$ cat src/rtl/wb_write_arbiter.sv
// wb_write_arbiter: sole owner of the register-file write port. The WB stage wins by default;
// long-latency results wait in a FIFO, and a starvation counter forces a one-cycle FIFO drain.
// Optional macro WB_ARB_BYPASS_EN: an lu result skips the empty FIFO when WB is idle.
module wb_write_arbiter #(
   parameter int FIFO_DEPTH   = 4,
   parameter int STARVE_LIMIT = 3,
   parameter int ADDR_W       = 5
) (
   input  logic                        i_clk,
   input  logic                        i_rst_n,
   input  logic                        i_pipe_wen,
   input  logic [ADDR_W-1:0]           i_pipe_waddr,
   input  logic [31:0]                 i_pipe_wdata,
   output logic                        o_pipe_stall,
   input  logic                        i_lu_valid,
   input  logic [ADDR_W-1:0]           i_lu_waddr,
   input  logic [31:0]                 i_lu_wdata,
   output logic                        o_lu_ready,
   output logic                        o_rf_wen,
   output logic [ADDR_W-1:0]           o_rf_waddr,
   output logic [31:0]                 o_rf_wdata,
   output logic [$clog2(FIFO_DEPTH):0] o_fifo_count
);

   localparam int PTR_W = $clog2(FIFO_DEPTH);
   localparam int CNT_W = PTR_W + 1;
   localparam int STV_W = $clog2(STARVE_LIMIT + 1);

   typedef enum logic [0:0] {
      PIPE_PRI    = 1'b0,
      FORCE_DRAIN = 1'b1
   } state_t;

   state_t             r_state;
   logic [STV_W-1:0]   r_starve;
   logic               r_rf_wen;
   logic [ADDR_W-1:0]  r_rf_waddr;
   logic [31:0]        r_rf_wdata;

   logic [ADDR_W-1:0]  r_mem_addr [FIFO_DEPTH];
   logic [31:0]        r_mem_data [FIFO_DEPTH];
   logic [PTR_W-1:0]   r_wptr;
   logic [PTR_W-1:0]   r_rptr;
   logic [CNT_W-1:0]   r_count;

   logic               w_empty;
   logic               w_lu_xfer;
   logic               w_push;
   logic               w_pop;
   logic               w_grant_pipe;
   logic               w_bypass;
   logic               w_grant;
   logic [STV_W-1:0]   w_starve_inc;
   logic [ADDR_W-1:0]  w_sel_addr;
   logic [31:0]        w_sel_data;

   assign w_empty      = (r_count == '0);
   assign o_lu_ready   = (r_count != CNT_W'(FIFO_DEPTH));
   assign w_lu_xfer    = i_lu_valid & o_lu_ready;
   assign o_pipe_stall = (r_state == FORCE_DRAIN) & i_pipe_wen;
   assign w_push       = w_lu_xfer & ~w_bypass;
   assign w_grant      = w_grant_pipe | w_pop | w_bypass;
   assign w_starve_inc = r_starve + STV_W'(1);

   assign o_rf_wen     = r_rf_wen;
   assign o_rf_waddr   = r_rf_waddr;
   assign o_rf_wdata   = r_rf_wdata;
   assign o_fifo_count = r_count;

   // Grant decision: a forced drain beats WB, WB beats a normal pop, bypass only when all idle
   always_comb begin
      w_grant_pipe = 1'b0;
      w_pop        = 1'b0;
      w_bypass     = 1'b0;
      if (r_state == FORCE_DRAIN) begin
         w_pop = 1'b1;
      end else if (i_pipe_wen) begin
         w_grant_pipe = 1'b1;
      end else if (!w_empty) begin
         w_pop = 1'b1;
      end
`ifdef WB_ARB_BYPASS_EN
      else if (w_lu_xfer) begin
         w_bypass = 1'b1;
      end
`endif
   end

   // Write-port source mux: WB result, bypassed lu result, or FIFO head
   always_comb begin
      w_sel_addr = r_mem_addr[r_rptr];
      w_sel_data = r_mem_data[r_rptr];
      if (w_grant_pipe) begin
         w_sel_addr = i_pipe_waddr;
         w_sel_data = i_pipe_wdata;
      end else if (w_bypass) begin
         w_sel_addr = i_lu_waddr;
         w_sel_data = i_lu_wdata;
      end
   end

   // Arbitration FSM with starvation tracking and the registered write port
   always_ff @(posedge i_clk or negedge i_rst_n) begin
      if (!i_rst_n) begin
         r_state    <= PIPE_PRI;
         r_starve   <= '0;
         r_rf_wen   <= 1'b0;
         r_rf_waddr <= '0;
         r_rf_wdata <= '0;
      end else begin
         // r0 is read-only: the result is consumed but the write is suppressed
         r_rf_wen <= w_grant & (w_sel_addr != '0);
         if (w_grant) begin
            r_rf_waddr <= w_sel_addr;
            r_rf_wdata <= w_sel_data;
         end
         case (r_state)
            PIPE_PRI: begin
               if (w_pop) begin
                  r_starve <= '0;
               end else if (w_grant_pipe && !w_empty) begin
                  // FIFO is still non-empty next cycle because nothing was popped now
                  r_starve <= w_starve_inc;
                  if (w_starve_inc == STV_W'(STARVE_LIMIT)) begin
                     r_state <= FORCE_DRAIN;
                  end
               end
            end
            FORCE_DRAIN: begin
               r_starve <= '0;
               r_state  <= PIPE_PRI;
            end
            default: begin
               r_starve <= '0;
               r_state  <= PIPE_PRI;
            end
         endcase
      end
   end

   // FIFO pointers and occupancy; a full FIFO refuses pushes even while popping
   always_ff @(posedge i_clk or negedge i_rst_n) begin
      if (!i_rst_n) begin
         r_wptr  <= '0;
         r_rptr  <= '0;
         r_count <= '0;
      end else begin
         if (w_push) begin
            r_wptr <= r_wptr + PTR_W'(1);
         end
         if (w_pop) begin
            r_rptr <= r_rptr + PTR_W'(1);
         end
         case ({w_push, w_pop})
            2'b10:   r_count <= r_count + CNT_W'(1);
            2'b01:   r_count <= r_count - CNT_W'(1);
            default: r_count <= r_count;
         endcase
      end
   end

   // FIFO storage; contents are don't-care until the pointers say otherwise
   always_ff @(posedge i_clk) begin
      if (w_push) begin
         r_mem_addr[r_wptr] <= i_lu_waddr;
         r_mem_data[r_wptr] <= i_lu_wdata;
      end
   end

endmodule
$ cat config.mk
export PLATFORM = asap7
export DESIGN_NAME = wb_write_arbiter
export DESIGN_NICKNAME = d
export VERILOG_FILES = /design/src/rtl/wb_write_arbiter.sv
export SDC_FILE = /design/constraint.sdc
export NUM_CORES = 1
export LEC_CHECK = 0
export BUFFER_PORTS_ARGS = -buffer_cell BUFx4_ASAP7_75t_R
export CORE_AREA = 2.5 2.5 18.9 19.1
export CORNER = TC
export CTS_BUF_LIST = BUFx8_ASAP7_75t_R
export DETAILED_ROUTE_END_ITERATION = 7
export DIE_AREA = 0 0 21.4 21.6
export HOLD_SLACK_MARGIN = 6.0
export PLACE_DENSITY = 0.83
export SYNTH_ARGS = -nofsm -noshare
export SYNTH_HDL_FRONTEND = slang
export SYNTH_SLANG_ARGS = --single-unit
$ cat constraint.sdc
# times in ps, capacitances in fF
create_clock -name i_clk -period 370 [get_ports i_clk]
set_input_delay 92.5 -clock i_clk [delete_from_list [all_inputs] [get_ports i_clk]]
set_output_delay 92.5 -clock i_clk [all_outputs]
set_load 1 [all_outputs]
# Word level (Yosys, flattened, before mapping)
# Memories as Yosys holds them, arrays and structs flattened.
# Cells that the tools add are included.
word_totals:
  register_bits: 48
  mem_bits_rw: 148
  input_bits: 78
  output_inout_bits: 43
  elab_cells: 47
  mem_count: 2
mem_list:
  columns: ["memory", "depth", "width", "rd", "rd_ports_with_merged_regs", "write_ports", "line_no", "text"]
  rows:
  - ["r_mem_data", 4, 32, 1, 0, 1, "41", "logic [31:0] r_mem_data [FIFO_DEPTH];"]
  - ["r_mem_addr", 4, 5, 1, 0, 1, "40", "logic [ADDR_W-1:0] r_mem_addr [FIFO_DEPTH];"]
op_classes:
  add_sub_neg: 5
  n_eq_ne: 5
  n_mux: 17
  bitwise: 5
  reduce_logical: 5
ops:
  columns: ["operator", "n"]
  rows:
  - ["32-bit two-way mux", 1]
  - ["1-bit two-way mux", 10]
  - ["2-bit by 1-bit adder with 2-bit output (second input constant)", 3]
  - ["3-bit != test (second input constant)", 2]
  - ["3-bit one-hot mux with 2 select lines", 1]
  - ["5-bit two-way mux", 1]
  - ["5-bit nonzero test", 1]
  - ["2-bit equality test (second input constant)", 2]
  - ["2-bit two-way mux", 2]
  - ["2-bit one-hot mux with 2 select lines", 1]
  - ["3-bit by 1-bit adder with 3-bit output (second input constant)", 1]
  - ["1-bit bitwise AND", 3]
  - ["3-bit zero test", 1]
  - ["3-bit by 1-bit subtractor with 3-bit output (second input constant)", 1]
  - ["2-bit by 1-bit equality test with 1-bit output (second input constant)", 1]
  - ["1-bit one-hot mux with 2 select lines", 1]
  - ["2-bit nonzero test", 1]
  - ["1-bit logical AND", 1]
  - ["1-bit zero test", 1]
  - ["1-bit inverter", 1]
  - ["1-bit bitwise OR", 1]

# Depth between registers and ports, before layout
# Gate-level depths: netlist (run 1).
depth:
  word_depth: 6
  mapped_depth: 8
  mapped_depth_nobuf: 5

# Worst setup path after synthesis (run 1)
# OpenSTA, ideal clock, no wires.
synth_path:
  path_kind: "input-to-reg"
  startpoint: "input port i_pipe_wen"
  endpoint: "register r_rf_wdata[0], in the netlist o_rf_wdata[0]"
  setup_time_ps: 8.4
  arrival_ps: 279.5
  required_time_ps: 361.6
  slack_ps: 82.1
  path_stages: 7
  path_buffers: 3
  cell_sequence: "BUFx3 > AND2x2 > BUFx4f > BUFx2 > OR3x1 > OA211x2 > AO21x2"
synth_between:
  elab_chain_cells: 3
synth_rtl:
  columns: ["element", "line_no", "text"]
  rows:
  - ["start, declared", "11", "input logic i_pipe_wen,"]
  - ["1-bit two-way mux", "77", "end else if (i_pipe_wen) begin"]
  - ["1-bit two-way mux", "75", "if (r_state == FORCE_DRAIN) begin"]
  - ["32-bit two-way mux / 1-bit bitwise OR (equally long branches)", "93, 62", null]
  - ["end signal, assigned", "115", "r_rf_wdata <= w_sel_data;"]
  - ["end, declared", "38", "logic [31:0] r_rf_wdata;"]
# Several ways; a longest one is shown, not always the timed one.
# A chain may end at the register's enable or synchronous reset.

# Final worst setup path (run 1)
layout_path:
  startpoint: "register r_count[0], in the netlist o_fifo_count[0]"
  endpoint: "memory r_mem_data[0][28]"
layout_between:
  elab_chain_cells: 4
layout_rtl:
  columns: ["element", "line_no", "text"]
  rows:
  - ["start, declared", "44", "logic [CNT_W-1:0] r_count;"]
  - ["start signal, assigned", "155", "2'b10: r_count <= r_count + CNT_W'(1);"]
  - ["start signal, assigned", "156", "2'b01: r_count <= r_count - CNT_W'(1);"]
  - ["start signal, assigned", "157", "default: r_count <= r_count;"]
  - ["3-bit != test", "58", "assign o_lu_ready = (r_count != CNT_W'(FIFO_DEPTH));"]
  - ["1-bit bitwise AND", "59", "assign w_lu_xfer = i_lu_valid & o_lu_ready;"]
  - ["1-bit two-way mux", "164", "if (w_push) begin"]
  - ["1-bit two-way mux (not written as such)", "166", "r_mem_data[r_wptr] <= i_lu_wdata;"]
  - ["end, declared", "41", null]
# No other way between the ends.

==> results.cfg, run 1 <==
[cts]
clk_latency_ps = 70
postCtsHoldBufs = 0
cts_tree = built
cts_resized = 0
cts_buffers = 17
cts_htree_levels = 4
numClockSinks = 196
clockBufferDepth = 2
postCtsSetupBuffers = 0
clockRootBuffer = BUFx8
clk_transition_reported_paths_ps = 21

[timing]
worstMarginPinSlew_ps = 256
post-route-min-period_ps = 366
fmax_mhz = 2730
rsz0062_at_grt = false
finalSetupViolCount = 0
final-hold-violation-count = 0
fin_crit_sh_pct = 99.1
skew_ps = 6.72
fin_setup_tns_ps = 0
hold-worst-slack_ps = 38.6
slew_headroom_pct = 20.1
finalMaxSlewViolations = 0

[global_route]
grt-ovfl-total = 0
grt_max_degree = 75
use_m3_pct = 11.3
grt_use_total_pct = 6.85
m4_usage_pct = 2.31
grt_pass1_vias = 7667
top_usage_layer = M2
grt_first_pass_wirelength_mm = 4.10
use_m2_pct = 16.6

[critical_path]
cp-end-kind = flop
arrival_ps = 428
critPathSlowestCell = DFFASRHQNx1
cp_data_required_time_ps = 432
crit_fanout = 74
reg2regPathDepth = 6
critPathMaxStageDelay_ps = 88
rr_startpoint = o_fifo_count[0]$_DFFE_PN0P_
rrSetupSlack_ps = 4
r2r_end = r_mem_data[0][28]$_DFFE_PP_
cp_cell_sequence = NAND2x2, OA21x2, AND3x1, BUFx10, NOR2x1, AO21x1
worstSetupPathType = flop to flop
setup.worst_path.start_class = flop

[placed_design]
place_hpwl_mm = 1.89
dp_cells = 1230
numPortBuffers = 120
dpl_cell_area_um2 = 144
gp_congestion = 0.557

[die]
rows = 60
coreArea_um2 = 265
io_pins = 121
die_w_um = 21.4
dieArea_um2 = 462
initial_core_util_pct = 49.5
die_y_um = 21.6

[synthesis]
ys_warn_count = 1
synth_seq_area_share_pct = 46.7
synthTopCellsByCount = AO21x1, NOR2x1, DFFHQNx1, INVx1, OA211x2
syn_area_um2 = 131
syn_avg_cell_area_um2 = 0.132
synthFlopType = DFFHQNx1
synth_area_leaders = DFFHQNx1, DFFASRHQNx1, AO21x1
yosysTopAreaCell = DFFHQNx1
synthCells = 997
synth_seq_cells = 196
yosysMostFrequentCell = AO21x1
ys_async_sr_fraction_pct = 24.5
synth_top_area_share_pct = 32.9
synth_cell_types = 26

[power]
pwr-share-clk_pct = 13.1
power_leakage_nw = 113
swShare_pct = 34.3
irDropWorstVdd_mv = 8.98
powerDensity_mw_per_mm2 = 23100
power_w = 0.00348
p_int_w = 0.00229
p_comb_share_pct = 45.9
switchingPower_w = 0.00119
power_frac_seq_pct = 41.0

[finish]
syn2layout_area_growth_pct = 14.6
antenna_cells = 0
stdcell_area_um2 = 150
fin_nets = 1207
drive_above_1_share_pct = 28.4
fin_cells = 1262

[worst_hold_path]
min-delay-path-class = primary input to asynchronous set/reset pin

[drt]
firstDrtPassIters = 4
via_per_inst = 6.89
drt-initial-drc-count = 309
totalWireLength_mm = 2.67
antenna_left = 0
drcViolationCount = 0
vias = 8699
wl_per_cell_um = 2.12

[job]
maxCapViolCount = 0

[outcome]
run_status = completed
[through the flow]
step	setup slack (ps)	utilization (%)
detailed placement	50.5	54.3
floorplan	82.1	-
finish	3.51	56.7
global placement	52.8	54.3
global route	32.7	56.7
CTS	40.1	56.7
[worst max path at each step]
stage	depth (start not counted)	slack [ps]	startpoint	to
floorplan	7	82	i_pipe_wen	o_rf_wdata[0]$_DFFE_PN0P_
global placement	6	53	i_pipe_wen	o_rf_wdata[0]$_DFFE_PN0P_
detailed placement	6	51	i_pipe_wen	o_rf_wdata[28]$_DFFE_PN0P_
CTS	3	40	o_fifo_count[0]$_DFFE_PN0P_	o_lu_ready
global route	6	33	o_fifo_count[0]$_DFFE_PN0P_	r_mem_data[2][9]$_DFFE_PP_
finish	6	4	o_fifo_count[0]$_DFFE_PN0P_	r_mem_data[0][28]$_DFFE_PP_
[power by group through the flow]
stage | registers [W] | clock network [W] | logic, W
after CTS | 0.00143 | 0.000458 | 0.00160
final | 0.00143 | 0.000456 | 0.00160
after floorplan | 0.00142 | 0 | 0.00140
after global routing | 0.00144 | 0.000476 | 0.00168
after global placement | 0.00145 | 0 | 0.00157
after detailed placement | 0.00145 | 0 | 0.00159
[layer usage]
layer,share of wire [%],wire length (µm)
M4,11,281
M3,41,1090
M2,40,1080
M7,0,0
M5,8.2,220
M6,0,0
[cells in the final DEF (no fill, tap or decap), types with 7 or more instances in the layout]
master / count
BUFx4: 120
AND2x2: 13
DFFASRHQNx1: 48
NAND2x1: 75
BUFx6f: 8
TIEHIx1: 48
INVx1: 124
AO21x2: 20
AO21x1: 171
OA21x2: 9
DFFHQNx1: 148
OR3x1: 37
BUFx8: 17
BUFx3: 8
NOR2x1: 151
AND3x1: 7
OA211x2: 100
[worst max-delay path, delay by kind of cell, from the launching register on]
family          cells  cell delay [ps]
compound gates      2               65
buf+inv             1               30
flops               1               88
simple gates        3               98
[sequential cells by signal, indices dropped and copies added, names as in the netlist]
| register | flops |
|---|---|
| r_wptr | 2 |
| r_starve | 2 |
| o_rf_waddr | 5 |
| o_rf_wen | 1 |
| o_fifo_count | 3 |
| r_mem_data | 128 |
| r_state | 1 |
| r_mem_addr | 20 |
| o_rf_wdata | 32 |
| r_rptr | 2 |
[area by class of cell]
cell class | instances | area [µm²]
fillers | 1311 | 115
flip-flops and latches | 196 | 61.4
multi-input cells | 605 | 57.2
repair buffers | 138 | 14.5
inverters | 123 | 5.38
well taps | 120 | 3.50
clock inverters | 15 | 3.41
clock buffers | 17 | 2.97
tie cells | 48 | 2.10
[cells by family (layout without fill, tap and decap cells)]
family	count (synthesis)	in the layout	share of synthesized area, %
DFF	196	196	46.7
other	1	48	0.0333
buffers and inverters	195	293	9.70
and+or+nand+nor	294	294	19.7
xor gates and xnor gates	7	7	0.855
AOI/OAI and AO/OA	304	304	23.0
Note: power is estimated with default switching activity, not from simulation.
==> run 2, diff against run 1 <==
Settings changed: CTS_BUF_LIST BUFx8_ASAP7_75t_R to BUFx4_ASAP7_75t_R.
==> run 2 against run 1 <==
Compared with the run above:
- via count is 0.18% lower
- fmax is 6.1% higher
- sequential power hardly changed
- critical path type is now flop to output pin
==> results.cfg, run 2 (synthesized netlist as in run 1, its figures left out) <==
[die]
die_y_um = 21.6
die_w_um = 21.4
rows = 60
coreArea_um2 = 265
initial_core_util_pct = 49.5
dieArea_um2 = 462
io_pins = 121

[finish]
stdcell_area_um2 = 149
largest-register = r_mem_data
largest_register_ffs = 128
final_cell_mix = AO21x1, NOR2x1, DFFHQNx1
antenna_cells = 0
fin_nets = 1207
syn2layout_area_growth_pct = 13.7
final_common_cell = AO21x1
drive_above_1_share_pct = 28.5

[critical_path]
critPathSlowestCell = DFFASRHQNx1
critPathMaxStageDelay_ps = 91
cp-end-kind = output pin
cp_cell_sequence = NAND2x2, OR2x2, BUFx4
cp_data_required_time_ps = 278
arrival_ps = 253
crit_fanout = 7
setup.worst_path.start_class = flop
worstSetupPathType = flop to output pin

[timing]
slew_headroom_pct = 48.9
fin_crit_sh_pct = 93.4
finalSetupViolCount = 0
fin_setup_tns_ps = 0
finalMaxSlewViolations = 0
worstMarginPinSlew_ps = 164
fmax_mhz = 2890
final-hold-violation-count = 0
skew_ps = 7.53
rsz0062_at_grt = false
hold-worst-slack_ps = 24.4
post-route-min-period_ps = 345

[cts]
postCtsHoldBufs = 0
clockRootBuffer = BUFx4
numClockSinks = 196
cts_htree_levels = 4
clk_transition_reported_paths_ps = 33
clk_latency_ps = 81
cts_resized = 0
postCtsSetupBuffers = 0
cts_buffers = 17
clockBufferDepth = 2
cts_tree = built

[drt]
via_per_inst = 6.88
drt-initial-drc-count = 238
wl_m2_mm = 1.08
drcViolationCount = 0
firstDrtPassIters = 4
wl_per_cell_um = 2.10
vias = 8683
wl_m4_um = 283
wl_m3_mm = 1.07
totalWireLength_mm = 2.65
antenna_left = 0

[power]
swShare_pct = 34.8
switchingPower_w = 0.00118
power_leakage_nw = 111
power_frac_seq_pct = 41.9
p_comb_share_pct = 47.0
powerDensity_mw_per_mm2 = 22700
pwr-share-clk_pct = 11.1
p_int_w = 0.00221
irDropWorstVdd_mv = 8.60

[placed_design]
dpl_cell_area_um2 = 144
numPortBuffers = 120
place_hpwl_mm = 1.89
gp_congestion = 0.557

[job]
maxCapViolCount = 0

[global_route]
grt_pass1_vias = 7666
grt-ovfl-total = 0
grt_use_total_pct = 6.79
grt_max_degree = 75
grt_first_pass_wirelength_mm = 4.07

[worst_hold_path]
min-delay-path-class = primary input to asynchronous set/reset pin

[outcome]
run_status = completed
==> run 2: changes by cell type in the layout (fill, tap and decap cells not counted) <==
| cell | previous run | this run |
|---|---|---|
| BUFx4 | 120 | 138 |
| BUFx8 | 17 | 0 |
| INVx1 | 124 | 123 |
==> run 2: worst max-delay path, delay by kind of cell, from the launching register on <==
family / cells / cell delay [ps]
flops: 1 / 91
buf+inv: 1 / 23
simple gates: 2 / 59
==> run 2: final cells by class <==
class,instances,area (µm²)
clock buffer,18,1.84
timing repair buffer,138,14.5
multi-input combinational,605,57.2
clock inverter,14,3.37
fill,1322,116
inverter,123,5.38
tie,48,2.10
tap,120,3.50
sequential,196,61.4
==> run 2: stage by stage <==
| stage | total power [W] | instances | util [%] | setup slack [ps] |
|---|---|---|---|---|
| 5_1_grt | 0.00352 | 1262 | 56.3 | 13.8 |
| 6_report | 0.00339 | 1262 | 56.3 | 24.6 |
| 3_3_place_gp | 0.00302 | 1230 | 54.3 | 52.8 |
| 4_1_cts | 0.00340 | 1262 | 56.3 | 22.7 |
| 3_5_place_dp | 0.00304 | 1230 | 54.3 | 50.5 |
| 2_1_floorplan | 0.00282 | 1044 | - | 82.1 |
==> run 2: final timing paths <==
path                                             start                           to  slack [ps]  depth (start not counted)
setup reg to reg           o_fifo_count[0]$_DFFE_PN0P_  r_mem_data[2][30]$_DFFE_PP_          42                          6
hold / removal                                 i_rst_n   o_rf_wdata[10]$_DFFE_PN0P_          24                          1
min in group i_clk                       i_lu_wdata[5]   r_mem_data[3][5]$_DFFE_PP_          35                          2
hold reg to reg             r_mem_addr[1][0]$_DFFE_PP_   r_mem_addr[1][0]$_DFFE_PP_          66                          2
max in group asynchronous                      i_rst_n   o_rf_wdata[21]$_DFFE_PN0P_         301                          1
setup / recovery           o_fifo_count[0]$_DFFE_PN0P_                   o_lu_ready          25                          3
==> run 2: routing by layer <==
layer | GRT usage (%) | vias up | share of wire, %
M6 | 0 | 0 | 0
M3 | 11.1 | 494 | 40
M2 | 16.5 | 4592 | 41
M4 | 2.29 | 108 | 11
M7 | 0 | - | 0
M1 | - | 3489 | -
M5 | 3.71 | 0 | 8.3
==> run 2: power groups by stage <==
stage               clock network [W]  registers (W)  logic (W)
floorplan                           0        0.00142    0.00140
global placement                    0        0.00145    0.00157
detailed placement                  0        0.00145    0.00159
CTS                          0.000381        0.00142    0.00160
global route                 0.000398        0.00144    0.00168
finish                       0.000378        0.00142    0.00159
==> run 3, diff against run 2 <==
Settings changed: PLACE_DENSITY 0.83 to 0.85.
Clock period 370 ps to 288 ps, I/O delays scaled along.
==> run 3 against run 2 <==
Compared with the run above:
- the run now ends with negative setup slack unresolved
- die area unchanged
- utilization up 1.4 points
- non-clock buffer count increased by 28
- count of clock-buffer cells in the layout down 1
- sequential cell count is the same
- hold slack worse by 8.2 ps
==> results.cfg, run 3 (synthesized netlist as in run 1, its figures left out) <==
[outcome]
run_status = complete, but fails checks
violations = negative setup slack

[critical_path]
cp_data_required_time_ps = 216
worstSetupPathType = flop to output pin
rr_startpoint = o_fifo_count[0]$_DFFE_PN0P_
cp-end-kind = output pin
critPathSlowestCell = DFFASRHQNx1
reg2regPathDepth = 8
critPathMaxStageDelay_ps = 68
r2r_end = r_mem_data[0][21]$_DFFE_PP_
arrival_ps = 229
cp_cell_sequence = BUFx3, NAND2x2, OR2x2, BUFx6f
crit_fanout = 3
rrSetupSlack_ps = 2
setup.worst_path.start_class = flop
crit_path_start = o_fifo_count[0]$_DFFE_PN0P_

[cts]
cts_buffers = 17
clk_latency_ps = 81
cts_htree_levels = 4
numClockSinks = 196
cts_tree = built
clockBufferDepth = 2
clockRootBuffer = BUFx4
clk_transition_reported_paths_ps = 35

[placed_design]
numPortBuffers = 120
dpl_cell_area_um2 = 146
place_hpwl_mm = 2.00
dp_cells = 1246
gp_congestion = 0.535

[die]
dieArea_um2 = 462
die_y_um = 21.6
rows = 60
io_pins = 121
initial_core_util_pct = 49.5
die_w_um = 21.4
coreArea_um2 = 265

[worst_hold_path]
whs_path_depth = 2
min-delay-path-class = primary input to flop
min_to = r_mem_data[1][5]$_DFFE_PP_
hp-start = i_lu_wdata[5]

[finish]
ff_latch_area_um2 = 61.4
drive_above_1_share_pct = 30.7
fill_cells = 1251
largest-register = r_mem_data
fin_cells = 1290
final_common_cell = AO21x1
stdcell_area_um2 = 153
multi_input_area_um2 = 57.7
syn2layout_area_growth_pct = 16.4
final_cell_mix = AO21x1, NOR2x1, DFFHQNx1
utilization_pct = 57.6
largest_register_ffs = 128
antenna_cells = 0
fin_nets = 1235

[drt]
wl_m4_um = 348
firstDrtPassIters = 4
via_per_inst = 7.06
drcViolationCount = 0
wl_per_cell_um = 2.16
totalWireLength_mm = 2.79
drt-initial-drc-count = 220
antenna_left = 0
wl_m3_mm = 1.22
wl_m2_mm = 1.05
vias = 9102

[global_route]
grt_first_pass_wirelength_mm = 4.26
grt_pass1_vias = 8157
grt-ovfl-total = 0
grt_use_total_pct = 7.08
grt_max_degree = 49

[timing]
skew_ps = 7.32
finalMaxSlewViolations = 0
rsz0062_at_grt = true
fin_crit_sh_pct = 105
fmax_mhz = 3320
finalSetupViolCount = 1
setup_ws_ps = -13.1
slew_headroom_pct = 54.6
post-route-min-period_ps = 301
final-hold-violation-count = 0
worstMarginPinSlew_ps = 145

[job]
maxCapViolCount = 0

[power]
power_w = 0.00445
irDropWorstVdd_mv = 10.7
powerDensity_mw_per_mm2 = 29100
power_leakage_nw = 119
## run 3: layer usage
layer,up-vias,global-route usage (%)
M1,3545,-
M2,4856,16.4
M3,605,12.9
M4,94,2.58
M5,2,2.96
M6,0,0
M7,-,0
## run 3: stage by stage
stage	hold slack [ps]	TNS, ps	worst slack, ps
floorplan	50.8	0	20.6
global placement	67.2	0	12.7
detailed placement	67.6	0	11.1
CTS	8.41	-29.1	-14.6
global route	11.4	-61.6	-22.5
finish	16.2	-13.1	-13.1
## run 3: timing repair
action / CTS / global route
gates resized for setup: 5 / 32
gates cloned: 0 / 1
hold buffers: 0 / 1
hold endpoints to repair: 0 / 7
pin swaps: 1 / 3
setup endpoints to repair: 5 / 123
setup buffers: 6 / 4
## run 3: power breakdown
| part | internal (W) | switching, W | total (W) |
|---|---|---|---|
| Combinational | 0.00124 | 0.000945 | 0.00218 |
| Sequential | 0.00154 | 0.000282 | 0.00182 |
| Clock | 0.000139 | 0.000305 | 0.000444 |
## run 3: layout make-up
type / instances / share of cell area, %
multi-input cells: 605 / 37.8
inverters: 123 / 3.56
tie cells: 48 / 1.37
repair buffers: 166 / 12.1
clock inverters: 15 / 1.66
flip-flops and latches: 196 / 40.2
well taps: 120 / 2.29
clock buffers: 17 / 1.14
## run 3: how the worst max path moves through the flow
stage | endpoint | slack [ps] | cells after the start
floorplan | o_rf_wdata[0]$_DFFE_PN0P_ | 21 | 7
global placement | o_rf_wdata[23]$_DFFE_PN0P_ | 13 | 6
detailed placement | o_rf_wdata[23]$_DFFE_PN0P_ | 11 | 6
CTS | o_lu_ready | -15 | 4
global route | o_lu_ready | -22 | 4
finish | o_lu_ready | -13 | 4
## run 3: critical path: cells and delay by family, from the launching register on
kind | cells | cell delay, ps
buf+inv | 2 | 44
flops | 1 | 68
simple gates | 2 | 36
